**src/rtl/user_pkg.sv**
```systemverilog
// User-domain address map, subordinate indices and error-response data shared by the
// user-domain demux and its error subordinate.
package user_pkg;

  typedef struct packed {
    logic [31:0] idx;
    logic [31:0] start_addr;
    logic [31:0] end_addr;
  } addr_map_rule_t;

  typedef enum logic [1:0] {
    UserError      = 2'd0,
    UserRom        = 2'd1,
    UserRedisCache = 2'd2
  } user_demux_outputs_e;

  localparam int unsigned NumUserDomainSubordinates = 2;

  localparam logic [31:0] UserRomAddrOffset        = 32'h2000_0000;
  localparam logic [31:0] UserRomAddrRange         = 32'h0000_1000;
  localparam logic [31:0] UserRedisCacheAddrOffset = 32'h2000_1000;
  localparam logic [31:0] UserRedisCacheAddrRange  = 32'h0000_1000;

  // End addresses are exclusive.
  localparam addr_map_rule_t [NumUserDomainSubordinates-1:0] user_addr_map = '{
    '{idx:        32'(UserRedisCache),
      start_addr: UserRedisCacheAddrOffset,
      end_addr:   UserRedisCacheAddrOffset + UserRedisCacheAddrRange},
    '{idx:        32'(UserRom),
      start_addr: UserRomAddrOffset,
      end_addr:   UserRomAddrOffset + UserRomAddrRange}
  };

  localparam logic [31:0] ErrData = 32'hBADCAB1E;

endpackage

```
**src/rtl/user_obi_err_sbr.sv**
```systemverilog
// OBI error subordinate: always grants and answers every accepted request one cycle
// later with err set and a fixed read-data pattern.
module user_obi_err_sbr
  import user_pkg::*;
#(
  parameter int unsigned          DataWidth = 32,
  parameter int unsigned          IdWidth   = 1,
  parameter logic [DataWidth-1:0] RespData  = DataWidth'(ErrData)
) (
  input  logic                 clk_i,
  input  logic                 rst_ni,
  input  logic                 req_i,
  output logic                 gnt_o,
  input  logic [IdWidth-1:0]   aid_i,
  output logic                 rvalid_o,
  output logic [DataWidth-1:0] rdata_o,
  output logic                 err_o,
  output logic [IdWidth-1:0]   rid_o
);

  logic               rvalid_q;
  logic [IdWidth-1:0] rid_q;

  assign gnt_o = 1'b1;

  always_ff @(posedge clk_i or negedge rst_ni) begin
    if (!rst_ni) begin
      rvalid_q <= 1'b0;
      rid_q    <= '0;
    end else begin
      rvalid_q <= req_i;
      if (req_i) begin
        rid_q <= aid_i;
      end
    end
  end

  // Idle response fields are forced to zero so the manager side stays quiet.
  assign rvalid_o = rvalid_q;
  assign err_o    = rvalid_q;
  assign rdata_o  = rvalid_q ? RespData : '0;
  assign rid_o    = rvalid_q ? rid_q : '0;

endmodule

```
**src/rtl/user_obi_demux.sv**
```systemverilog
// OBI 1-to-N demux for the user domain: rule-table decode, in-order response return via a
// single-target outstanding counter, and an internal error subordinate on port 0.
module user_obi_demux
  import user_pkg::addr_map_rule_t;
  import user_pkg::user_addr_map;
#(
  parameter int unsigned                    AddrWidth = 32,
  parameter int unsigned                    DataWidth = 32,
  parameter int unsigned                    IdWidth   = 1,
  parameter int unsigned                    NumRules  = 2,
  parameter addr_map_rule_t [NumRules-1:0]  AddrMap   = user_addr_map,
  parameter int unsigned                    MaxTrans  = 4,
  parameter logic [DataWidth-1:0]           ErrData   = DataWidth'(user_pkg::ErrData)
) (
  input  logic                          clk_i,
  input  logic                          rst_ni,

  input  logic                          mgr_req_i,
  output logic                          mgr_gnt_o,
  input  logic [AddrWidth-1:0]          mgr_addr_i,
  input  logic                          mgr_we_i,
  input  logic [DataWidth/8-1:0]        mgr_be_i,
  input  logic [DataWidth-1:0]          mgr_wdata_i,
  input  logic [IdWidth-1:0]            mgr_aid_i,
  output logic                          mgr_rvalid_o,
  output logic [DataWidth-1:0]          mgr_rdata_o,
  output logic                          mgr_err_o,
  output logic [IdWidth-1:0]            mgr_rid_o,

  output logic [NumRules-1:0]           sbr_req_o,
  input  logic [NumRules-1:0]           sbr_gnt_i,
  output logic [AddrWidth-1:0]          sbr_addr_o,
  output logic                          sbr_we_o,
  output logic [DataWidth/8-1:0]        sbr_be_o,
  output logic [DataWidth-1:0]          sbr_wdata_o,
  output logic [IdWidth-1:0]            sbr_aid_o,
  input  logic [NumRules-1:0]           sbr_rvalid_i,
  input  logic [NumRules*DataWidth-1:0] sbr_rdata_i,
  input  logic [NumRules-1:0]           sbr_err_i,
  input  logic [NumRules*IdWidth-1:0]   sbr_rid_i
);

  localparam int unsigned NumPorts = NumRules + 1;
  localparam int unsigned SelWidth = $clog2(NumPorts);
  localparam int unsigned CntWidth = $clog2(MaxTrans + 1);

  logic [SelWidth-1:0]  sel, last_sel_q;
  logic [CntWidth-1:0]  cnt_q, cnt_d;
  logic                 stall, accept;

  logic                 err_req, err_gnt, err_rvalid, err_err;
  logic [DataWidth-1:0] err_rdata;
  logic [IdWidth-1:0]   err_rid;

  logic                 resp_rvalid, resp_err;
  logic [DataWidth-1:0] resp_rdata;
  logic [IdWidth-1:0]   resp_rid;

  // Walk rules from highest to lowest index so the lowest matching rule wins.
  always_comb begin
    sel = '0;
    for (int r = int'(NumRules) - 1; r >= 0; r--) begin
      if (mgr_addr_i >= AddrWidth'(AddrMap[r].start_addr) &&
          mgr_addr_i <  AddrWidth'(AddrMap[r].end_addr)) begin
        sel = SelWidth'(AddrMap[r].idx);
      end
    end
  end

  assign stall = (cnt_q == CntWidth'(MaxTrans)) || ((cnt_q != '0) && (sel != last_sel_q));

  always_comb begin
    sbr_req_o = '0;
    err_req   = 1'b0;
    mgr_gnt_o = 1'b0;
    if (!stall) begin
      if (sel == '0) begin
        err_req   = mgr_req_i;
        mgr_gnt_o = mgr_req_i & err_gnt;
      end
      for (int k = 0; k < int'(NumRules); k++) begin
        if (sel == SelWidth'(k + 1)) begin
          sbr_req_o[k] = mgr_req_i;
          mgr_gnt_o    = mgr_req_i & sbr_gnt_i[k];
        end
      end
    end
  end

  assign accept = mgr_req_i & mgr_gnt_o;

  assign sbr_addr_o  = mgr_addr_i;
  assign sbr_we_o    = mgr_we_i;
  assign sbr_be_o    = mgr_be_i;
  assign sbr_wdata_o = mgr_wdata_i;
  assign sbr_aid_o   = mgr_aid_i;

  always_comb begin
    resp_rvalid = err_rvalid;
    resp_err    = err_err;
    resp_rdata  = err_rdata;
    resp_rid    = err_rid;
    for (int k = 0; k < int'(NumRules); k++) begin
      if (last_sel_q == SelWidth'(k + 1)) begin
        resp_rvalid = sbr_rvalid_i[k];
        resp_err    = sbr_err_i[k];
        resp_rdata  = sbr_rdata_i[k*DataWidth +: DataWidth];
        resp_rid    = sbr_rid_i[k*IdWidth +: IdWidth];
      end
    end
  end

  // A response only counts while something is outstanding; stale rvalids are dropped.
  assign mgr_rvalid_o = resp_rvalid & (cnt_q != '0);
  assign mgr_err_o    = mgr_rvalid_o & resp_err;
  assign mgr_rdata_o  = mgr_rvalid_o ? resp_rdata : '0;
  assign mgr_rid_o    = mgr_rvalid_o ? resp_rid : '0;

  always_comb begin
    cnt_d = cnt_q;
    if (accept && !mgr_rvalid_o && (cnt_q != CntWidth'(MaxTrans))) begin
      cnt_d = cnt_q + CntWidth'(1);
    end else if (mgr_rvalid_o && !accept && (cnt_q != '0)) begin
      cnt_d = cnt_q - CntWidth'(1);
    end
  end

  always_ff @(posedge clk_i or negedge rst_ni) begin
    if (!rst_ni) begin
      cnt_q      <= '0;
      last_sel_q <= '0;
    end else begin
      cnt_q <= cnt_d;
      if (accept) begin
        last_sel_q <= sel;
      end
    end
  end

  user_obi_err_sbr #(
    .DataWidth (DataWidth),
    .IdWidth   (IdWidth),
    .RespData  (ErrData)
  ) u_err_sbr (
    .clk_i    (clk_i),
    .rst_ni   (rst_ni),
    .req_i    (err_req),
    .gnt_o    (err_gnt),
    .aid_i    (mgr_aid_i),
    .rvalid_o (err_rvalid),
    .rdata_o  (err_rdata),
    .err_o    (err_err),
    .rid_o    (err_rid)
  );

  for (genvar k = 0; k < NumRules; k++) begin : gen_rvalid_chk
    rvalid_from_unselected : assert property (@(posedge clk_i) disable iff (!rst_ni)
      (sbr_rvalid_i[k] && (cnt_q != '0)) |-> (last_sel_q == SelWidth'(k + 1)));
  end

endmodule

```
**config.mk**
```make
export PLATFORM = asap7
export DESIGN_NAME = user_obi_demux
export DESIGN_NICKNAME = d
export VERILOG_FILES = /design/src/rtl/user_pkg.sv /design/src/rtl/user_obi_err_sbr.sv /design/src/rtl/user_obi_demux.sv
export SDC_FILE = /design/constraint.sdc
export NUM_CORES = 1
export LEC_CHECK = 0
export BUFFER_PORTS_ARGS = -buffer_cell BUFx3_ASAP7_75t_R
export CAP_MARGIN = 20
export CORE_MARGIN = 2.5
export CORE_UTILIZATION = 37
export CORNER = WC
export CTS_BUF_LIST = BUFx16f_ASAP7_75t_R
export DETAILED_ROUTE_END_ITERATION = 6
export HOLD_SLACK_MARGIN = 10.0
export PLACE_DENSITY = 0.88
export SLEW_MARGIN = 20
export SYNTH_ARGS = -nofsm -noshare
export SYNTH_HDL_FRONTEND = slang
export SYNTH_SLANG_ARGS = --single-unit
```
**constraint.sdc**
```tcl
# times in ps, capacitances in fF
create_clock -name clk_i -period 560 [get_ports clk_i]
set_clock_uncertainty 5 [all_clocks]
set_input_delay 112 -clock clk_i [delete_from_list [all_inputs] [get_ports clk_i]]
set_output_delay 112 -clock clk_i [all_outputs]
set_load 0.5 [all_outputs]
```
# Word-level counts from Yosys, hierarchy flattened
# Cells that the tools add are included.
dict set report classes {
  addsub 2
  order_cmp 4
  eq_ne 7
  mux 24
  n_bitwise 5
  n_reduce_logical 13
}
# cell n
set op_table {}
lappend op_table {{$mux W32} 4}
lappend op_table {{$ge A32 B30 Y1 const B} 2}
lappend op_table {{$lt A32 B30 Y1 const B} 2}
lappend op_table {{$mux W1} 15}
lappend op_table {{$logic_and A1 B1 Y1} 7}
lappend op_table {{$mux W2} 3}
lappend op_table {{$mux W3} 2}
lappend op_table {{$and A1 B1 Y1} 5}
lappend op_table {{$eq A2 B1 Y1 const B} 2}
lappend op_table {{$eq A2 B2 Y1 const B} 2}
lappend op_table {{$add A3 B1 Y3 const B} 1}
lappend op_table {{$eq A3 B3 Y1 const B} 1}
lappend op_table {{$ne A3 B3 Y1 const B} 1}
lappend op_table {{$reduce_bool A3 Y1} 1}
lappend op_table {{$sub A3 B1 Y3 const B} 1}
lappend op_table {{$logic_not A1 Y1} 2}
lappend op_table {{$logic_not A2 Y1} 1}
lappend op_table {{$ne A2 B2 Y1} 1}
lappend op_table {{$reduce_bool A2 Y1} 1}
lappend op_table {{$logic_or A1 B1 Y1} 1}
dict set report word_totals {
  register_bits 7
  output_inout_bits 108
}

# Longest topological paths before layout
# Gate-level depths: netlist of run 1.
dict set report depth {
  depth_word 15
  mapped_depth 7
  ltp_nobuf 6
}

# Cells and area by module
# From an unflattened synthesis of run 1, not the netlist that was laid out.
dict set report unflattened {
  cells_unflattened 446
  area_unflattened_um2 40.372
}
# mod instances cells_per_inst area_per_inst_um2 seq_area_each_um2
set by_module_without_submodules {}
lappend by_module_without_submodules {user_obi_demux 1 404 36.727 1.895}
lappend by_module_without_submodules {user_obi_err_sbr 1 42 3.645 0.758}

# Worst setup path before layout of run 1
# OpenSTA, ideal clock, no wires.
dict set report synth_timing {
  path_type {register to output}
  start {reg last_sel_q[1]}
  end {out mgr_rdata_o[10]}
  arrival_ps 421.8
  required_time_ps 443.0
  path_slack_ps 21.2
  path_stages_with_launch 8
  path_buffers 3
  path_cell_list {DFFASRHQNx1 -> BUFx2 -> AOI211x1 -> OR3x1 -> INVx1 -> BUFx2 -> BUFx3 -> AND2x2}
}
dict set report synth_between {
  elab_chain_len 5
  word_cells_on_any_way 8
  classes_between {eq/ne: 2; mux: 5; bitwise: 1}
}
# item line_no
set synth_lines {}
lappend synth_lines {{start, declared} user_obi_demux.sv:47} ;# logic [SelWidth-1:0] sel, last_sel_q;
lappend synth_lines {{start signal, assigned} user_obi_demux.sv:135} ;# last_sel_q <= sel;
lappend synth_lines {{$eq A2 B1 Y1} user_obi_demux.sv:104} ;# if (last_sel_q == SelWidth'(k + 1)) begin
lappend synth_lines {{$mux W1} user_obi_demux.sv:104}
lappend synth_lines {{$mux W1 *} user_obi_demux.sv:104}
lappend synth_lines {{$and A1 B1 Y1 *} user_obi_demux.sv:114} ;# assign mgr_rvalid_o = resp_rvalid & (cnt_q != '0);
lappend synth_lines {{net mgr_rvalid_o} user_obi_demux.sv:25} ;# output logic mgr_rvalid_o,
lappend synth_lines {{$mux W32 *} user_obi_demux.sv:116} ;# assign mgr_rdata_o = mgr_rvalid_o ? resp_rdata : '0;
lappend synth_lines {{end, declared} user_obi_demux.sv:26} ;# output logic [DataWidth-1:0] mgr_rdata_o,
# The timed path passes the listed nets; every way through them passes the cells marked *.

# Worst setup path in the final report of run 1
dict set report layout_timing {
  start {in mgr_addr_i[13]}
  end {out sbr_req_o[0]}
}
dict set report layout_between {
  elab_chain_len 8
  word_cells_on_any_way 14
  classes_between {order compare: 4; eq/ne: 2; mux: 4; reduce/logical: 4}
}
# item line_no
set layout_lines {}
lappend layout_lines {{start, declared} user_obi_demux.sv:20} ;# input logic [AddrWidth-1:0] mgr_addr_i,
lappend layout_lines {{$ge A32 B30 Y1 or $lt A32 B30 Y1 (tied branches)} {user_obi_demux.sv:63, user_obi_demux.sv:64}}
lappend layout_lines {{$logic_and A1 B1 Y1} user_obi_demux.sv:63} ;# if (mgr_addr_i >= AddrWidth'(AddrMap[r].start_addr) &&
lappend layout_lines {{$mux W2} user_obi_demux.sv:63}
lappend layout_lines {{$mux W2 *} user_obi_demux.sv:63}
lappend layout_lines {{$ne A2 B2 Y1} user_obi_demux.sv:70} ;# assign stall = (cnt_q == CntWidth'(MaxTrans)) || ((cnt_q != '0) && (sel != last_sel_q));
lappend layout_lines {{$logic_and A1 B1 Y1} user_obi_demux.sv:70}
lappend layout_lines {{$logic_or A1 B1 Y1} user_obi_demux.sv:70}
lappend layout_lines {{$mux W2 *} user_obi_demux.sv:76} ;# if (!stall) begin
lappend layout_lines {{end, declared} user_obi_demux.sv:30} ;# output logic [NumRules-1:0] sbr_req_o,
# Every way passes the cells marked *; elsewhere a longest branch is shown, timed or not.

==> results of run 1 <==
## power groups by stage
stage               Clock, mW  Sequential, mW  Combinational (mW)
global route           0.0368          0.0263               0.249
floorplan                   0          0.0242               0.183
global placement            0          0.0256               0.230
CTS                    0.0361          0.0259               0.233
detailed placement          0          0.0260               0.233
finish                 0.0357          0.0257               0.235
## state kept, by name (all words and copies together), names as in the netlist
name and count:
cnt_q 3, last_sel_q 2, u_err_sbr.err_o 1, u_err_sbr.rid_q 1
## through the flow
step	hold WS [ps]	area, um^2	instances	worst slack (ps)
after detailed placement	103	37.6	441	4.41
after CTS	52.8	38.6	445	0.285
after global placement	103	37.6	441	10.9
after global routing	53.5	39.3	449	-3.84
final	53.0	39.3	449	7.10
after floorplan	78.8	29.3	320	21.2
## layout make-up
cell class              count  area [um^2]
flip-flops and latches      7         2.65
multi-input cells         144         16.0
well taps                  64         1.87
inverters                  51         2.25
clock inverters             1       0.0437
tie cells                   7        0.306
clock buffers               3        0.962
repair buffers            172         15.3
fillers                   428         36.7
## path summary, 6_finish.rpt
check / slack [ps] / start / to / cells past startpoint
worst min register to register: 114 / u_err_sbr.rid_q / u_err_sbr.rid_q / 2
worst min-delay path: 53 / rst_ni / cnt_q[1] / 1
worst max register to register: 90 / cnt_q[0] / cnt_q[1] / 7
worst max-delay path: 7 / mgr_addr_i[13] / sbr_req_o[0] / 7
max in group asynchronous: 484 / rst_ni / u_err_sbr.err_o / 1
min in group clk_i: 98 / mgr_aid_i / u_err_sbr.rid_q / 2
## cell families (layout without fill, tap and decap cells)
logic type | after synthesis | after routing | synth area share [%]
simple gates | 48 | 48 | 15.8
compound gates | 92 | 92 | 36.7
flops | 7 | 7 | 9.15
other cells | 1 | 7 | 0.151
xor+xnor | 4 | 4 | 2.26
buf+inv | 162 | 227 | 35.9
## cells in the final DEF, fill, tap and decap left out, types with 3 or more instances in the layout
cell type | synthesis | routed
OA211x2 | 44 | 44
BUFx6f | 1 | 3
AND2x2 | 19 | 19
BUFx2 | 108 | 11
XNOR2x2 | 3 | 3
OR3x1 | 5 | 5
TIEHIx1 | 1 | 7
DFFASRHQNx1 | 7 | 7
BUFx3 | 2 | 155
INVx1 | 51 | 51
BUFx16f | 0 | 3
OR4x1 | 6 | 6
AND3x1 | 3 | 3
NOR2x1 | 4 | 4
AO21x1 | 23 | 23
AO22x1 | 13 | 13
OA31x2 | 3 | 3
## what timing repair did
item,CTS,global route
gates resized for setup,1,9
setup buffers,0,4
setup endpoints to repair,33,36
pin swaps,0,10
## routing by layer
layer | GRT usage, % | wire, um
M7 | 0 | 0
M6 | 1.26 | 18
M5 | 4.85 | 143
M4 | 6.75 | 237
M3 | 9.18 | 365
M2 | 10.2 | 296
==> impl_metrics.json, run 1 <==
{
  "crit_type": "primary input to primary output",
  "coreArea_um2": 76.0,
  "rsz0062_at_grt": "yes",
  "synth_top_area_share_pct": 27.1,
  "p_int_mw": 0.199,
  "power_density_nw_per_um2": 7540,
  "die_h_um": 13.9,
  "crit_required_ps": 443,
  "grt_pass1_wl_um": 1520,
  "leakagePower_nw": 541,
  "pwr-share-seq_pct": 8.7,
  "syn_area_um2": 29.0,
  "ant_nets": 0,
  "synthTopCellsByCount": "BUFx2, INVx1, OA211x2",
  "numCtsBuffers": 3,
  "synthCells": 314,
  "setup_viol": 0,
  "io_pins": 253,
  "synth_area_leaders": "BUFx2, OA211x2, DFFASRHQNx1",
  "min_path_type": "primary input to asynchronous set/reset pin",
  "p_switching_mw": 0.0971,
  "vias": 2828,
  "gp_congestion": 0.581,
  "cp_cell_sequence": "BUFx4f > OR4x1 > OR5x1 > AOI211x1 > OA31x2 > AND3x1 > BUFx3",
  "layout.nets": 531,
  "status": "complete, no violations",
  "period_share_pct": 98.7,
  "cts_max_level": 1,
  "fmax_mhz": 1810,
  "clk_pin_slew_ps": 10,
  "grt_start_max_net_pins": 44,
  "critPathMaxStageDelay_ps": 88,
  "detail_route.wl_per_cell_um": 2.36,
  "ctsHoldBuffers": 0,
  "path_buf_inv": 2,
  "path_delay_family": "simple AND/OR/NAND/NOR gates",
  "rows": 32,
  "finalHoldViolations": 0,
  "power_frac_clock_pct": 12.0,
  "async_flop_share_pct": 100,
  "drc": 0,
  "cts_buffer_depth": 2,
  "finalMaxSlewViolations": 0,
  "drt_iter0_drc": 57,
  "power_mw": 0.297,
  "area_growth_pct": 35.6,
  "syn_area_per_cell_um2": 0.0924,
  "final_util_pct": 51.7,
  "dieArea_um2": 192,
  "hpwl_um": 942,
  "io_buffer_count": 154,
  "drive_gt1_share_pct": 66.5,
  "drt_wl_total_um": 1060,
  "clk_latency_ps": 48,
  "combPwrFrac_pct": 79.3,
  "yosysUniqueCellTypes": 31,
  "critical_path_peak_fanout": 3,
  "ys_seq_area_share_pct": 9.15,
  "worst_pin_slew_ps": 119,
  "swShare_pct": 32.7,
  "setup_tns_ps": 0,
  "clock-root-buffer": "BUFx16f",
  "dr.pass1.iters": 3,
  "grt_pass1_vias": 2719,
  "critPathArrivalTime_ps": 436,
  "critPathSlowestCell": "OR5x1",
  "endpoint_kind": "primary output",
  "viasPerCell": 6.30,
  "track_usage_pct": 6.25,
  "yosysWarnings": 1,
  "slew_headroom_pct": 62.8,
  "yosysMostFrequentCell": "BUFx2",
  "synth_flop_cell": "DFFASRHQNx1",
  "yosys.area.top_type": "BUFx2",
  "cts_sinks": 7,
  "start_util_pct": 38.1,
  "cts_tree": "done",
  "overflow": 0,
  "diodes": 0,
  "peakVddDrop_mv": 2.14,
  "maxCapViolations": 0,
  "fin_crit_ps": 553,
  "die_w_um": 13.9,
  "ys_ff_latch": 7,
  "worst_setup_path_start_kind": "primary input"
}
Note: power is estimated with default switching activity, not from simulation.
==> inputs of run 2 (changes only) <==
--- a/config.mk
+++ b/config.mk
@@ -5,6 +5,7 @@
 export SDC_FILE = /design/constraint.sdc
 export NUM_CORES = 1
 export LEC_CHECK = 0
+export ABC_AREA = 1
 export BUFFER_PORTS_ARGS = -buffer_cell BUFx3_ASAP7_75t_R
 export CAP_MARGIN = 20
 export CORE_MARGIN = 2.5
@@ -12,8 +13,9 @@
 export CORNER = WC
 export CTS_BUF_LIST = BUFx16f_ASAP7_75t_R
 export DETAILED_ROUTE_END_ITERATION = 6
+export GPL_ROUTABILITY_DRIVEN = 0
 export HOLD_SLACK_MARGIN = 10.0
-export PLACE_DENSITY = 0.88
+export PLACE_DENSITY = 0.89
 export SLEW_MARGIN = 20
 export SYNTH_ARGS = -nofsm -noshare
 export SYNTH_HDL_FRONTEND = slang
==> constraint.sdc (replaced) <==
# times in ps, capacitances in fF
create_clock -name clk_i -period 560 [get_ports clk_i]
set_clock_uncertainty 5 [all_clocks]
set_input_delay 28 -clock clk_i [delete_from_list [all_inputs] [get_ports clk_i]]
set_output_delay 28 -clock clk_i [all_outputs]
set_load 0.5 [all_outputs]
==> impl_metrics.json, run 2 <==
{
  "power_density_nw_per_um2": 4510,
  "vias": 2615,
  "crit_type": "flop to primary output",
  "drc": 0,
  "cts_sinks": 7,
  "crit_required_ps": 527,
  "final_util_pct": 51.4,
  "min_path_type": "primary input to flop",
  "diodes": 0,
  "drt_wl_total_um": 1020,
  "overflow": 0,
  "ant_nets": 0,
  "leakagePower_nw": 516,
  "worst_setup_path_start_kind": "flop",
  "synth_area_leaders": "BUFx2, DFFASRHQNx1, OA211x2",
  "cts_buffer_depth": 2,
  "coreArea_um2": 72.3,
  "finalHoldViolations": 0,
  "rows": 31,
  "track_usage_pct": 6.26,
  "yosysUniqueCellTypes": 29,
  "syn_area_per_cell_um2": 0.102,
  "start_util_pct": 38.6,
  "mostFrequentLayoutCells": "BUFx3, AO21x1, OA211x2, AND3x1, INVx1",
  "drt_iter0_drc": 52,
  "clock-root-buffer": "BUFx16f",
  "clk_pin_slew_ps": 11,
  "cts_max_level": 1,
  "yosysWarnings": 1,
  "dieArea_um2": 187,
  "fin_ws_ps": 38.6,
  "peakVddDrop_mv": 1.33,
  "die_w_um": 13.7,
  "synthCells": 274,
  "cts_tree": "done",
  "final_common_cell": "BUFx3",
  "power_mw": 0.168,
  "setup_tns_ps": 0,
  "clk_latency_ps": 48,
  "io_pins": 253,
  "fin_crit_ps": 521,
  "worst_pin_slew_ps": 164,
  "period_share_pct": 93.1,
  "regToRegSetupSlack_ps": 40,
  "setup_viol": 0,
  "grt_pass1_vias": 2431,
  "top_register": "cnt_q",
  "slew_headroom_pct": 48.6,
  "critical_path_peak_fanout": 34,
  "dr_wl_m3_um": 300,
  "synth_top_area_share_pct": 26.9,
  "yosys.area.top_type": "BUFx2",
  "grt_pass1_wl_um": 1470,
  "detail_route.wl_per_cell_um": 2.55,
  "routed-wl-m4_um": 292,
  "grt_start_max_net_pins": 35,
  "synth_flop_cell": "DFFASRHQNx1",
  "viasPerCell": 6.50,
  "place_worst_setup_slack_ps": 40.8,
  "maxCapViolations": 0,
  "top_regs": "cnt_q: 3 flops, last_sel_q: 2 flops",
  "die_h_um": 13.7,
  "finalMaxSlewViolations": 0,
  "fmax_mhz": 1920,
  "hpwl_um": 917,
  "status": "complete, no violations",
  "endpoint_kind": "primary output",
  "drt-m2-wl_um": 343,
  "ys_seq_area_share_pct": 9.49,
  "yosysMostFrequentCell": "BUFx2",
  "async_flop_share_pct": 100,
  "rsz0062_at_grt": "no",
  "drive_gt1_share_pct": 65.0,
  "area_growth_pct": 32.9,
  "largest_register_ff_count": 3,
  "critPathArrivalTime_ps": 488,
  "io_buffer_count": 154,
  "syn_area_um2": 28.0,
  "dr.pass1.iters": 4,
  "numCtsBuffers": 3,
  "layout.nets": 486,
  "ys_ff_latch": 7,
  "synthTopCellsByCount": "BUFx2, AO21x1, OA211x2"
}
==> run 2: changes by cell type after synthesis, moves of 6 or more <==
cell     previous run  this run
OR4x1               6         0
OA211x2            44        21
AND3x1              3        15
INVx1              51        14
NOR2x2              0         8
AND2x2             19         6
==> run 2: critical path: stages, from the launching register on <==
cell	delay, ps
DFFASRHQNx1	97
INVx2	34
NAND2x1	31
INVx1	23
BUFx2	82
AO21x1	54
AO21x1	33
OA211x2	55
BUFx3	29
==> run 2: cells by family (layout without fill, tap and decap cells) <==
| logic type | after synthesis | count (layout) | synth area share (%) |
|---|---|---|---|
| simple gates | 65 | 65 | 28.4 |
| flops | 7 | 7 | 9.49 |
| buf+inv | 124 | 184 | 31.5 |
| xor+xnor | 3 | 3 | 1.72 |
| compound gates | 74 | 74 | 28.7 |
| other cells | 1 | 7 | 0.156 |
==> run 2: area by class of cell <==
type | instances | area, um^2
fillers | 370 | 35.2
multi-input cells | 142 | 16.5
repair buffers | 162 | 14.1
flip-flops and latches | 7 | 2.65
well taps | 62 | 1.81
clock buffers | 3 | 0.962
inverters | 18 | 0.846
tie cells | 7 | 0.306
clock inverters | 1 | 0.0437
==> run 2: worst paths after layout <==
check                              start              end  cells after the start
setup / recovery           last_sel_q[0]        mgr_rid_o                      8
hold reg to reg                 cnt_q[2]         cnt_q[2]                      2
min in group asynchronous         rst_ni         cnt_q[2]                      3
setup reg to reg           last_sel_q[0]         cnt_q[1]                     10
hold / removal                 mgr_aid_i  u_err_sbr.rid_q                      2
max in group asynchronous         rst_ni  u_err_sbr.err_o                      3
==> run 2: repair_timing <==
item,CTS,global route
endpoints found under the setup margin,0,0
setup buffers,0,0
endpoints found under the hold margin,7,0
hold buffers,2,0
resized for setup,0,0
==> run 2: per-layer routing <==
| layer | vias to the layer above | part of all wire (%) | track usage [%] |
|---|---|---|---|
| M2 | 1267 | 33 | 12.4 |
| M6 | 0 | 0.29 | 0.415 |
| M5 | 24 | 8.2 | 3.70 |
| M7 | - | 0 | 0 |
| M4 | 114 | 29 | 8.10 |
| M3 | 251 | 29 | 7.59 |
| M1 | 959 | - | - |
==> run 2: per-stage QoR <==
stage / instances / hold slack (ps) / area, um^2
5_1_grt: 402 / 13.7 / 37.1
4_1_cts: 402 / 12.6 / 37.1
6_report: 402 / 13.2 / 37.1
2_1_floorplan: 280 / -5.25 / 28.2
3_5_place_dp: 396 / 20.1 / 36.0
3_3_place_gp: 396 / 19.9 / 36.0
==> run 2: report_power, final <==
group          internal (mW)  switching [mW]
registers             0.0160         0.00518
logic                 0.0616          0.0481
clock network         0.0291         0.00716
